$ cat config.mk
export PLATFORM = asap7
export DESIGN_NAME = bram_stream_reader
export DESIGN_NICKNAME = d
export VERILOG_FILES = /design/src/rtl/bram_stream_reader.sv
export SDC_FILE = /design/constraint.sdc
export NUM_CORES = 1
export LEC_CHECK = 0
export BUFFER_PORTS_ARGS = -buffer_cell BUFx2_ASAP7_75t_R
export CAP_MARGIN = 15
export CORE_ASPECT_RATIO = 0.6
export CORE_UTILIZATION = 59
export CORNER = WC
export DETAILED_ROUTE_END_ITERATION = 10
export HOLD_SLACK_MARGIN = 2.0
export PLACE_DENSITY = 0.82
export SYNTH_ARGS = -nofsm -noshare
export SYNTH_HDL_FRONTEND = slang
export SYNTH_SLANG_ARGS = --single-unit
$ cat constraint.sdc
# times in ps, capacitances in fF
create_clock -name clk -period 590 [get_ports clk]
set_clock_uncertainty 5 [all_clocks]
set_input_delay 0 -clock clk [delete_from_list [all_inputs] [get_ports clk]]
set_output_delay 0 -clock clk [all_outputs]
set_load 1 [all_outputs]
$ cat src/rtl/bram_stream_reader.sv
// bram_stream_reader: streams len words from a sync-read RAM starting at base through a 2-entry buffer; BRAM_READER_WRAP_EN enables modulo-MEM_SIZE address wrap
module bram_stream_reader #(
  parameter int DWIDTH   = 16,
  parameter int AWIDTH   = 12,
  parameter int MEM_SIZE = 3840
) (
  input  logic              clk,
  input  logic              rst,
  input  logic              start_i,
  input  logic [AWIDTH-1:0] base_i,
  input  logic [AWIDTH:0]   len_i,
  output logic              busy_o,
  output logic              done_o,
  output logic              err_o,
  output logic [AWIDTH-1:0] addr_o,
  output logic              ce_o,
  output logic              we_o,
  input  logic [DWIDTH-1:0] q_i,
  output logic              m_valid_o,
  output logic [DWIDTH-1:0] m_data_o,
  input  logic              m_ready_i
);
  localparam int LW = AWIDTH + 2;
  localparam logic [LW-1:0] MS = LW'(MEM_SIZE);
  typedef enum logic [1:0] {IDLE, RUN, FLUSH} state_t;
  state_t state_q, state_d;
  logic [AWIDTH-1:0] addr_q, addr_d, nxt_addr;
  logic [AWIDTH:0] rem_q, rem_d, del_q, del_d;
  logic inflight_q, inflight_d, done_q, done_d, err_q, err_d;
  logic wr_q, wr_d, rd_q, rd_d;
  logic [1:0] count_q, count_d;
  logic [DWIDTH-1:0] mem_q [2];
  logic [DWIDTH-1:0] mem_d [2];
  logic pop, ce, bad;
  // command decode, read issue throttled by buffer occupancy, return capture and delivery count
  always_comb begin
    pop = count_q != 2'd0 && m_ready_i;
    ce = state_q == RUN && (3'(count_q) + 3'(inflight_q) - 3'(pop)) < 3'd2;
`ifdef BRAM_READER_WRAP_EN
    bad = LW'(base_i) >= MS || LW'(len_i) > MS;
    nxt_addr = addr_q == AWIDTH'(MEM_SIZE - 1) ? '0 : addr_q + AWIDTH'(1);
`else
    bad = LW'(base_i) >= MS || LW'(len_i) > MS || LW'(base_i) + LW'(len_i) > MS;
    nxt_addr = addr_q + AWIDTH'(1);
`endif
    state_d = state_q;
    addr_d = addr_q;
    rem_d = rem_q;
    del_d = del_q;
    done_d = 1'b0;
    err_d = 1'b0;
    wr_d = wr_q;
    rd_d = rd_q;
    mem_d = mem_q;
    inflight_d = ce;
    count_d = 2'(3'(count_q) + 3'(inflight_q) - 3'(pop));
    if (state_q == IDLE && start_i) begin
      err_d = bad;
      done_d = !bad && len_i == '0;
      if (!bad && len_i != '0) begin
        state_d = RUN;
        addr_d = base_i;
        rem_d = len_i;
        del_d = len_i;
      end
    end
    if (ce) begin
      addr_d = nxt_addr;
      rem_d = rem_q - (AWIDTH+1)'(1);
      state_d = rem_q == (AWIDTH+1)'(1) ? FLUSH : RUN;
    end
    if (inflight_q) begin
      mem_d[wr_q] = q_i;
      wr_d = ~wr_q;
    end
    if (pop) begin
      rd_d = ~rd_q;
      del_d = del_q - (AWIDTH+1)'(1);
      if (del_q == (AWIDTH+1)'(1)) begin
        state_d = IDLE;
        done_d = 1'b1;
      end
    end
  end
  // state register; reset flushes buffer and drops any pending RAM return
  always_ff @(posedge clk) begin
    if (rst) begin
      state_q <= IDLE;
      addr_q <= '0;
      rem_q <= '0;
      del_q <= '0;
      inflight_q <= 1'b0;
      done_q <= 1'b0;
      err_q <= 1'b0;
      wr_q <= 1'b0;
      rd_q <= 1'b0;
      count_q <= 2'd0;
      mem_q[0] <= '0;
      mem_q[1] <= '0;
    end else begin
      state_q <= state_d;
      addr_q <= addr_d;
      rem_q <= rem_d;
      del_q <= del_d;
      inflight_q <= inflight_d;
      done_q <= done_d;
      err_q <= err_d;
      wr_q <= wr_d;
      rd_q <= rd_d;
      count_q <= count_d;
      mem_q <= mem_d;
    end
  end
  // a return arriving while both entries are held and none leaves would be lost
  always_ff @(posedge clk) begin
    if (!rst) assert (!(inflight_q && !pop && count_q == 2'd2));
  end
  assign busy_o = state_q != IDLE;
  assign done_o = done_q;
  assign err_o = err_q;
  assign addr_o = addr_q;
  assign ce_o = ce;
  assign we_o = 1'b0;
  assign m_valid_o = count_q != 2'd0;
  assign m_data_o = mem_q[rd_q];
endmodule

==> flow_metrics.py, run 1 <==
metrics = {
    "sta": {
        "tightest_slew_ps": 234,
        "rsz0062_at_grt": "false",
        "setup_viol": 0,
        "drv_slew": 0,
        "finalCritPeriodShare_pct": 96.5,
        "fin_crit_ps": 570,
        "relSlewSlack_pct": 26.8,
        "max_freq_ghz": 1.76,
        "hold_violations": 0,
        "fin_setup_tns_ps": 0,
    },
    "synthesis": {
        "synth-seq-cells": 79,
        "synth_warnings": 1,
        "synthArstFlopShare_pct": 0,
        "syn-num-nets": 730,
        "ys.flop_type": "DFFHQNx1",
        "netlist_area_um2": 82.0,
        "synth.avg_cell_area_um2": 0.120,
        "ys_seq_area_share_pct": 28.1,
        "postSynthCellCount": 685,
        "ys_types": 40,
    },
    "global_routing": {
        "grt_pass1_vias": 6275,
        "grt_use_total_pct": 11.5,
        "overflow": 0,
        "grt_pass1_wl_um": 2930,
        "grt_max_degree": 41,
    },
    "cells_and_area": {
        "syn_to_final_growth_pct": 13.3,
        "fin_nets": 837,
        "final_common_cell": "BUFx2",
        "n_antenna_cell": 0,
        "fill_cells": 681,
        "layout_common_cells": "180 x BUFx2, 78 x DFFHQNx1, 67 x INVx1, 65 x OA211x2, 61 x NAND2x1",
        "drive_above_1_share_pct": 49.4,
        "final_util_pct": 68.7,
    },
    "clocking": {
        "insertion_delay_ps": 95,
        "h-tree-depth": 3,
        "cts_buffers": 9,
        "cts-resized-gates": 0,
        "cts_buffer_depth": 2,
        "cts_tree": "built",
        "cts_root_buf": "BUFx4",
        "cts.sinks": 79,
        "cts.clk_slew.worst_paths_ps": 42,
    },
    "floorplanning": {
        "die_w_um": 17.2,
        "pin_count": 79,
        "core_um2": 135,
        "initial_core_util_pct": 60.7,
        "die_h_um": 11.1,
        "die_area_um2": 192,
        "rows": 33,
    },
    "drt": {
        "finalWirelength_um": 1830,
        "first_iter_violations": 178,
        "drcViolationCount": 0,
        "wire_per_inst_um": 2.12,
        "first_pass_iters": 4,
        "vias_per_cell": 7.86,
        "antenna_left": 0,
        "dr_total_vias": 6785,
    },
    "placed_design": {
        "finalWeightedCongestion": 0.591,
        "port_buffers": 77,
        "dp_hpwl_um": 1270,
    },
    "power": {
        "pwr-share-comb_pct": 31.9,
        "vdd_drop_max_uv": 1770,
        "power.density_mw_per_mm2": 3630,
        "swShare_pct": 29.8,
        "switchingPower_w": 0.000101,
        "internal_power_w": 0.000236,
        "power_frac_seq_pct": 42.2,
        "clkPwrFrac_pct": 25.9,
        "leakage_nw": 1250,
    },
    "run": {
        "drv_cap": 0,
    },
    "worst_setup_path": {
        "critPathRequiredTime_ps": 659,
        "r2r_start": "addr_o[1]$_SDFFE_PP0P_",
        "crit_path_start": "addr_o[1]$_SDFFE_PP0P_",
        "path_class": "flip-flop to flip-flop",
        "path_max_fanout": 4,
        "cp.arrival_ps": 638,
        "r2r_slack_ps": 20,
        "cp-end-kind": "flip-flop",
        "worstRegToRegCells": 9,
        "start_kind": "flip-flop",
        "worst_r2r_endpoint": "addr_o[11]$_SDFFE_PP0P_",
    },
    "hold_path": {
        "hold_start": "m_ready_i",
        "holdCritPathClass": "primary input to flip-flop",
        "holdPathEnd": "count_q[1]$_SDFF_PP0_",
        "hold_depth": 5,
    },
    "run_status": {
        "outcome": "complete, no violations",
    },
}
-- kinds of logic after synthesis --
| family | after synthesis | synth area share [%] |
|---|---|---|
| and+or+nand+nor | 209 | 23.6 |
| AOI/OAI and AO/OA | 193 | 27.6 |
| buffers and inverters | 159 | 12.2 |
| DFF | 79 | 28.1 |
| xor gates and xnor gates | 38 | 7.47 |
| adders and majority gates | 6 | 0.960 |
| other | 1 | 0.0533 |
-- metrics by stage --
stage | hold WS, ps | std cells | instance area (µm²) | power (W) | setup WS [ps]
global placement | 52.5 | 753 | 84.0 | 0.000244 | 16.6
finish | 4.83 | 863 | 92.9 | 0.000338 | 20.4
global route | 3.37 | 863 | 92.9 | 0.000346 | 5.63
CTS | 2.05 | 860 | 92.7 | 0.000336 | 28.4
floorplan | 12.6 | 685 | 82.0 | 0.000232 | 54.4
detailed placement | 52.9 | 753 | 84.0 | 0.000246 | 9.68
-- layout make-up --
cell class	count	area, µm²	share of cell area (%)
clock buffers	11	1.47	1.58
clock inverters	5	0.642	0.690
inverters	68	2.99	3.22
multi-input cells	446	48.9	52.6
flip-flops and latches	79	23.1	24.8
well taps	66	1.92	2.07
tie cells	1	0.0437	0.0471
repair buffers	187	13.9	15.0
-- timing repair --
item | in CTS | in global routing
hold buffers | 91 | 3
hold endpoints to repair | 56 | 3
endpoints found under the setup margin | 0 | 0
setup buffers | 0 | 0
-- power groups by stage --
stage	combinational [W]	sequential (W)	clock (W)
6_report	0.000108	0.000142	0.0000875
2_1_floorplan	0.0000856	0.000146	0
5_1_grt	0.000112	0.000143	0.0000911
4_1_cts	0.000106	0.000142	0.0000877
3_3_place_gp	0.0000971	0.000147	0
3_5_place_dp	0.0000985	0.000148	0
-- critical path: stages (launching register included) --
cell	delay, ps
DFFHQNx1	104
OR3x1	73
OR3x1	68
OR3x1	71
OR3x1	60
OR2x2	44
INVx1	22
AO21x1	32
AO32x1	35
OA21x2	33
-- per-layer routing --
metal  vias up  GRT usage, %  wire length (µm)
M5           0          2.33                52
M1        2604             -                 -
M6           0             0                 0
M2        3546          27.6               690
M7           -             0                 0
M4          70          4.53               256
M3         565          21.8               832
-- cell usage after synthesis, drive strengths merged (12+ instances only) --
cell type  count  area (µm²)
BUF           91        7.06
OA211         65        7.58
OR4           12        1.22
XOR2          12        1.92
AND4          13        1.34
NOR2          18        1.57
XNOR2         26        4.20
OR3           21        1.84
AND2          18        1.57
AO32          15        1.75
AND5          13        1.52
AND3          41        3.59
INV           68        2.97
DFFHQN        79        23.0
AO21          30        2.64
OA21          49        5.00
NAND2         61        5.34
-- state kept, by name, summed over array words and instances, names as in the netlist --
register	cells
inflight_q	1
done_o	1
del_q	13
state_q	2
rd_q	1
addr_o	12
count_q	2
mem_q	32
err_o	1
wr_q	1
rem_q	13
-- worst max-delay path by stage --
stage / endpoint / slack, ps / cells past startpoint
6_report: addr_o[11]$_SDFFE_PP0P_ / 20 / 9
5_1_grt: addr_o[11]$_SDFFE_PP0P_ / 6 / 9
4_1_cts: addr_o[11]$_SDFFE_PP0P_ / 28 / 9
3_5_place_dp: addr_o[2]$_SDFFE_PP0P_ / 10 / 11
3_3_place_gp: addr_o[2]$_SDFFE_PP0P_ / 17 / 11
2_1_floorplan: addr_o[2]$_SDFFE_PP0P_ / 54 / 11
No activity file was read; power rests on OpenSTA's default activity.
==> inputs of run 2 (changes only) <==
- ABC_AREA: default -> 1
- CORE_UTILIZATION: 59 -> 60
- PLACE_DENSITY: 0.82 -> 0.83
==> run 2 against run 1 <==
Area after synthesis increased by 7.9%. Global-route usage about the same. Setup slack gained 18 ps. Non-clock buffer count shrank 1. Core utilization increased by 1.4 points. Hold slack gained 0.52 ps. Combinational power grew 18%. Critical path depth rose by 3. Sequential power about the same. Cell area rose by 8.2%. Critical endpoint is now addr_o[10]$_SDFFE_PP0P_. Largest cell class unchanged.
==> flow_metrics.py, run 2 <==
metrics = {
    "worst_setup_path": {
        "cpMaxStageDelayCell": "DFFHQNx1",
        "cp_slowest_stage_delay_ps": 104,
        "path_cells": "NOR2x1 > AND2x2 > NAND2x1 > NOR2x1 > AND2x2 > NAND3x1 > NOR2x1 > AND2x2 > XOR2x2 > AO21x1 > NAND2x1 > AOI21x1",
        "crit_buf_inv": 0,
        "cp_top_family": "simple AND/OR/NAND/NOR gates",
        "path_max_fanout": 4,
        "cp.arrival_ps": 624,
        "start_kind": "flip-flop",
        "cp-end-kind": "flip-flop",
        "path_class": "flip-flop to flip-flop",
        "critPathRequiredTime_ps": 663,
    },
    "power": {
        "vdd_drop_max_uv": 1830,
        "leakage_nw": 1260,
        "power.density_mw_per_mm2": 3600,
        "power_w": 0.000362,
    },
    "synthesis": {
        "netlist_area_um2": 88.5,
        "ys.flop_type": "DFFHQNx1",
        "synth.avg_cell_area_um2": 0.113,
        "synthArstFlopShare_pct": 0,
        "yosys.cell_count.top_type": "NAND2x1",
        "ys_types": 35,
        "synth_warnings": 1,
        "synth_area_leaders": "DFFHQNx1 26%, NAND2x1 13%, NOR2x1 7.3%",
        "postSynthCellCount": 782,
        "syn-num-nets": 827,
        "ys_seq_area_share_pct": 26.0,
        "synth_top_area_cell": "DFFHQNx1",
        "synth-seq-cells": 79,
        "yosysTopAreaCellShare_pct": 26.0,
        "synth.top_cells.by_count": "127 x NAND2x1, 92 x INVx1, 79 x DFFHQNx1, 74 x NOR2x1, 64 x BUFx2",
    },
    "drt": {
        "finalWirelength_um": 1880,
        "wire_per_inst_um": 1.92,
        "drcViolationCount": 0,
        "dr_total_vias": 6848,
        "first_pass_iters": 4,
        "vias_per_cell": 6.99,
        "antenna_left": 0,
        "first_iter_violations": 123,
    },
    "floorplanning": {
        "die_h_um": 11.4,
        "pin_count": 79,
        "die_area_um2": 202,
        "rows": 34,
        "die_w_um": 17.7,
        "initial_core_util_pct": 61.8,
        "core_um2": 143,
    },
    "clocking": {
        "insertion_delay_ps": 95,
        "cts.clk_slew.worst_paths_ps": 43,
        "cts_buffer_depth": 2,
        "cts_root_buf": "BUFx4",
        "cts_tree": "built",
        "post-cts-setup-buffer-count": 0,
        "cts_buffers": 9,
        "cts.sinks": 79,
        "h-tree-depth": 3,
    },
    "sta": {
        "relSlewSlack_pct": 26.1,
        "setup_viol": 0,
        "fin_setup_tns_ps": 0,
        "holdWs_ps": 5.35,
        "drv_slew": 0,
        "hold_violations": 0,
        "fin_crit_ps": 551,
        "tightest_slew_ps": 237,
        "finalCritPeriodShare_pct": 93.4,
        "max_freq_ghz": 1.81,
        "rsz0062_at_grt": "false",
    },
    "cells_and_area": {
        "reg.largest.list": "mem_q x32, del_q x13, rem_q x13",
        "seq_area_um2": 23.1,
        "final_util_pct": 70.2,
        "multi_input_area_um2": 54.9,
        "largest_reg_flops": 32,
        "fin_nets": 951,
        "fill_cells": 793,
        "syn_to_final_growth_pct": 13.6,
        "final_common_cell": "BUFx2",
        "layout_common_cells": "181 x BUFx2, 127 x NAND2x1, 90 x INVx1, 78 x DFFHQNx1, 74 x NOR2x1",
        "n_antenna_cell": 0,
        "drive_above_1_share_pct": 37.7,
        "regMostFlops": "mem_q",
    },
    "hold_path": {
        "holdCritPathClass": "primary input to flip-flop",
    },
    "global_routing": {
        "grt_max_degree": 37,
        "grt_use_total_pct": 11.6,
        "grt_pass1_vias": 6549,
        "overflow": 0,
        "grt_pass1_wl_um": 3110,
    },
    "placed_design": {
        "dp_hpwl_um": 1420,
        "port_buffers": 77,
        "finalWeightedCongestion": 0.596,
    },
    "run": {
        "drv_cap": 0,
    },
    "run_status": {
        "outcome": "complete, no violations",
    },
}
==> run 2: cells by family after synthesis <==
logic type                after synthesis  share of synthesized area, %
AOI/OAI and AO/OA                     199                          24.3
xor gates and xnor gates               30                          5.52
buffers and inverters                 174                          11.9
DFF                                    79                          26.0
other                                   1                        0.0494
and+or+nand+nor                       299                          32.2
==> run 2: worst reg2reg max path, stage by stage, from the launching register on <==
cell and delay, ps:
DFFHQNx1 104, NOR2x1 44, AND2x2 44, NAND2x1 30, NOR2x1 33, AND2x2 45
NAND3x1 37, NOR2x1 32, AND2x2 43, XOR2x2 51, AO21x1 30, NAND2x1 17
AOI21x1 20
==> run 2: through the flow <==
step / instance area [µm²] / setup slack (ps) / instances
floorplan: 88.5 / 58.6 / 782
global placement: 92.1 / 36.7 / 876
detailed placement: 92.1 / 21.7 / 876
CTS: 100 / 29.0 / 973
global route: 101 / 7.22 / 979
finish: 101 / 38.7 / 979
==> run 2: what timing repair did <==
item / in CTS / in global routing
endpoints found under the hold margin: 63 / 10
hold buffers: 81 / 6
setup endpoints to repair: 0 / 1
resized for setup: 0 / 2
==> run 2: path summary, 6_finish.rpt <==
kind | slack (ps) | cells after the start | start | endpoint
setup / recovery | 39 | 12 | addr_o[0]$_SDFFE_PP0P_ | addr_o[10]$_SDFFE_PP0P_
hold / removal | 5 | 5 | m_ready_i | count_q[0]$_SDFF_PP0_
setup reg to reg | 39 | 12 | addr_o[0]$_SDFFE_PP0P_ | addr_o[10]$_SDFFE_PP0P_
hold reg to reg | 95 | 2 | inflight_q$_SDFF_PP0_ | wr_q$_SDFFE_PP0P_
==> run 2: layout make-up <==
| type | instances | share of cell area [%] |
|---|---|---|
| Sequential cell | 79 | 22.9 |
| Tie cell | 1 | 0.0435 |
| Multi-Input combinational cell | 528 | 54.6 |
| Clock inverter | 1 | 0.102 |
| Timing Repair Buffer | 186 | 13.8 |
| Clock buffer | 15 | 1.97 |
| Inverter | 101 | 4.57 |
| Tap cell | 68 | 1.97 |
==> run 2: power breakdown <==
part | leakage, nW | switching, W | internal (W)
Sequential | 204 | 0.00000530 | 0.000135
Combinational | 1020 | 0.0000709 | 0.0000555
Clock | 37.8 | 0.0000438 | 0.0000505
Total | 1260 | 0.000120 | 0.000241
==> run 2: routing by layer <==
layer	global-route usage (%)	wire [µm]	part of all wire (%)
M6	0	0	0
M2	28.4	707	38
M5	2.56	60	3.2
M3	22.4	879	47
M7	0	0	0
M4	2.94	236	13
==> inputs of run 3 (changes only) <==
- CORE_ASPECT_RATIO: 0.6 -> 1.4
==> run 3 against run 2 <==
Largest power group unchanged. Clock power decreased by 13%. Hold slack got worse by 0.59 ps. Highest routed layer unchanged. Largest cell class unchanged. Via count decreased by 1.0%.
==> flow_metrics.py, run 3 (synthesized netlist as in run 2, its figures left out) <==
metrics = {
    "run_status": {
        "outcome": "complete, no violations",
    },
    "power": {
        "vdd_drop_max_uv": 1770,
        "leakage_nw": 1270,
        "power.density_mw_per_mm2": 3420,
    },
    "cells_and_area": {
        "drive_above_1_share_pct": 38.5,
        "largest_reg_flops": 32,
        "fill_cells": 707,
        "final_common_cell": "BUFx2",
        "n_antenna_cell": 0,
        "fin_nets": 963,
        "final_util_pct": 71.3,
        "syn_to_final_growth_pct": 15.4,
        "reg.largest.list": "mem_q x32, del_q x13, rem_q x13",
        "layout_common_cells": "193 x BUFx2, 127 x NAND2x1, 90 x INVx1, 78 x DFFHQNx1, 74 x NOR2x1",
        "regMostFlops": "mem_q",
        "final_cells": 1027,
    },
    "drt": {
        "antenna_left": 0,
        "wire_per_inst_um": 1.78,
        "vias_per_cell": 6.60,
        "first_pass_iters": 2,
        "first_iter_violations": 128,
        "dr_total_vias": 6777,
        "finalWirelength_um": 1820,
        "drcViolationCount": 0,
    },
    "sta": {
        "finalCritPeriodShare_pct": 95.3,
        "setup_viol": 0,
        "fin_setup_tns_ps": 0,
        "tightest_slew_ps": 236,
        "hold_violations": 0,
        "relSlewSlack_pct": 26.3,
        "rsz0062_at_grt": "false",
        "fin_crit_ps": 562,
        "drv_slew": 0,
        "max_freq_ghz": 1.78,
    },
    "global_routing": {
        "grt_max_degree": 43,
        "grt_pass1_vias": 6660,
        "grt_pass1_wl_um": 2990,
        "overflow": 0,
        "grt_use_total_pct": 11.3,
    },
    "worst_setup_path": {
        "cp.arrival_ps": 640,
        "path_max_fanout": 4,
        "worstRegToRegCells": 13,
        "cp-end-kind": "flip-flop",
        "critPathRequiredTime_ps": 668,
        "crit_buf_inv": 1,
        "cp_slowest_stage_delay_ps": 98,
        "path_cells": "NOR2x1 > AND2x2 > NAND2x1 > NOR2x1 > AND2x2 > NAND3x1 > NOR2x1 > AND2x2 > XOR2x2 > AO21x1 > NAND2x1 > AOI21x1 > BUFx2",
        "path_class": "flip-flop to flip-flop",
        "r2r_start": "addr_o[1]$_SDFFE_PP0P_",
        "worst_r2r_endpoint": "addr_o[10]$_SDFFE_PP0P_",
        "r2r_slack_ps": 28,
        "crit_cells": 13,
        "cpMaxStageDelayCell": "DFFHQNx1",
        "start_kind": "flip-flop",
        "cp_top_family": "simple AND/OR/NAND/NOR gates",
    },
    "clocking": {
        "cts_root_buf": "BUFx4",
        "cts_buffers": 9,
        "cts_buffer_depth": 2,
        "insertion_delay_ps": 95,
        "cts.sinks": 79,
        "h-tree-depth": 3,
        "cts_tree": "built",
        "cts.clk_slew.worst_paths_ps": 44,
    },
    "floorplanning": {
        "pin_count": 79,
        "rows": 52,
        "core_um2": 143,
        "die_area_um2": 201,
        "die_h_um": 16.4,
        "initial_core_util_pct": 61.8,
        "die_w_um": 12.3,
    },
    "hold_path": {
        "hold_start": "base_i[0]",
        "hold_depth": 6,
        "holdPathEnd": "addr_o[0]$_SDFFE_PP0P_",
        "holdCritPathClass": "primary input to flip-flop",
    },
    "run": {
        "drv_cap": 0,
    },
    "placed_design": {
        "dp_hpwl_um": 1340,
        "port_buffers": 77,
        "finalWeightedCongestion": 0.556,
        "placedCellCount": 908,
    },
}
## run 3: worst reg2reg max path, stage by stage (launching register included)
cell and delay (ps):
DFFHQNx1 98, NOR2x1 39, AND2x2 43, NAND2x1 31, NOR2x1 35, AND2x2 47, NAND3x1 34, NOR2x1 29
AND2x2 42, XOR2x2 50, AO21x1 30, NAND2x1 17, AOI21x1 20, BUFx2 31
## run 3: worst max path at each step
stage | startpoint | end | slack (ps)
6_report | addr_o[1]$_SDFFE_PP0P_ | addr_o[10]$_SDFFE_PP0P_ | 28
5_1_grt | addr_o[1]$_SDFFE_PP0P_ | addr_o[10]$_SDFFE_PP0P_ | 6
4_1_cts | addr_o[0]$_SDFFE_PP0P_ | addr_o[10]$_SDFFE_PP0P_ | 8
3_5_place_dp | len_i[5] | del_q[9]$_SDFFE_PP0P_ | 24
3_3_place_gp | len_i[5] | del_q[10]$_SDFFE_PP0P_ | 40
2_1_floorplan | count_q[1]$_SDFF_PP0_ | state_q[1]$_SDFF_PP0_ | 59
## run 3: area by class of cell
class                   count  area (µm²)  area share, %
multi-input cells         528        54.9           53.7
inverters                 101        4.58           4.48
clock buffers              10        1.12           1.10
tie cells                   1      0.0437         0.0428
repair buffers            198        14.6           14.3
clock inverters             6       0.846          0.828
well taps                 104        3.03           2.97
flip-flops and latches     79        23.1           22.6
## run 3: power by group
| group | leakage (nW) | switching, W | internal (W) |
|---|---|---|---|
| logic | 1030 | 0.0000703 | 0.0000558 |
| clock network | 29.9 | 0.0000495 | 0.0000327 |
| registers | 204 | 0.00000533 | 0.000135 |
## run 3: repair_timing
item                       CTS  global route
hold endpoints to repair    65             3
hold buffers                97             3
resized for setup            0             2
setup buffers                0             3
setup endpoints to repair    0             2
## run 3: layer usage
metal	GRT usage [%]	routed length (µm)	share of wire, %
M2	21.9	597	33
M3	26.8	1040	57
M4	2.61	148	8.1
M5	2.53	39	2.1
M6	0	0	0
M7	0	0	0
## run 3: per-stage QoR
stage | total power, W | worst slack (ps) | hold WS [ps] | area, µm²
floorplan | 0.000247 | 58.6 | 33.0 | 88.5
global placement | 0.000261 | 39.6 | 48.6 | 92.6
detailed placement | 0.000263 | 24.2 | 50.2 | 92.6
CTS | 0.000348 | 7.62 | 2.21 | 102
global route | 0.000360 | 5.58 | 5.58 | 102
finish | 0.000350 | 27.9 | 4.76 | 102
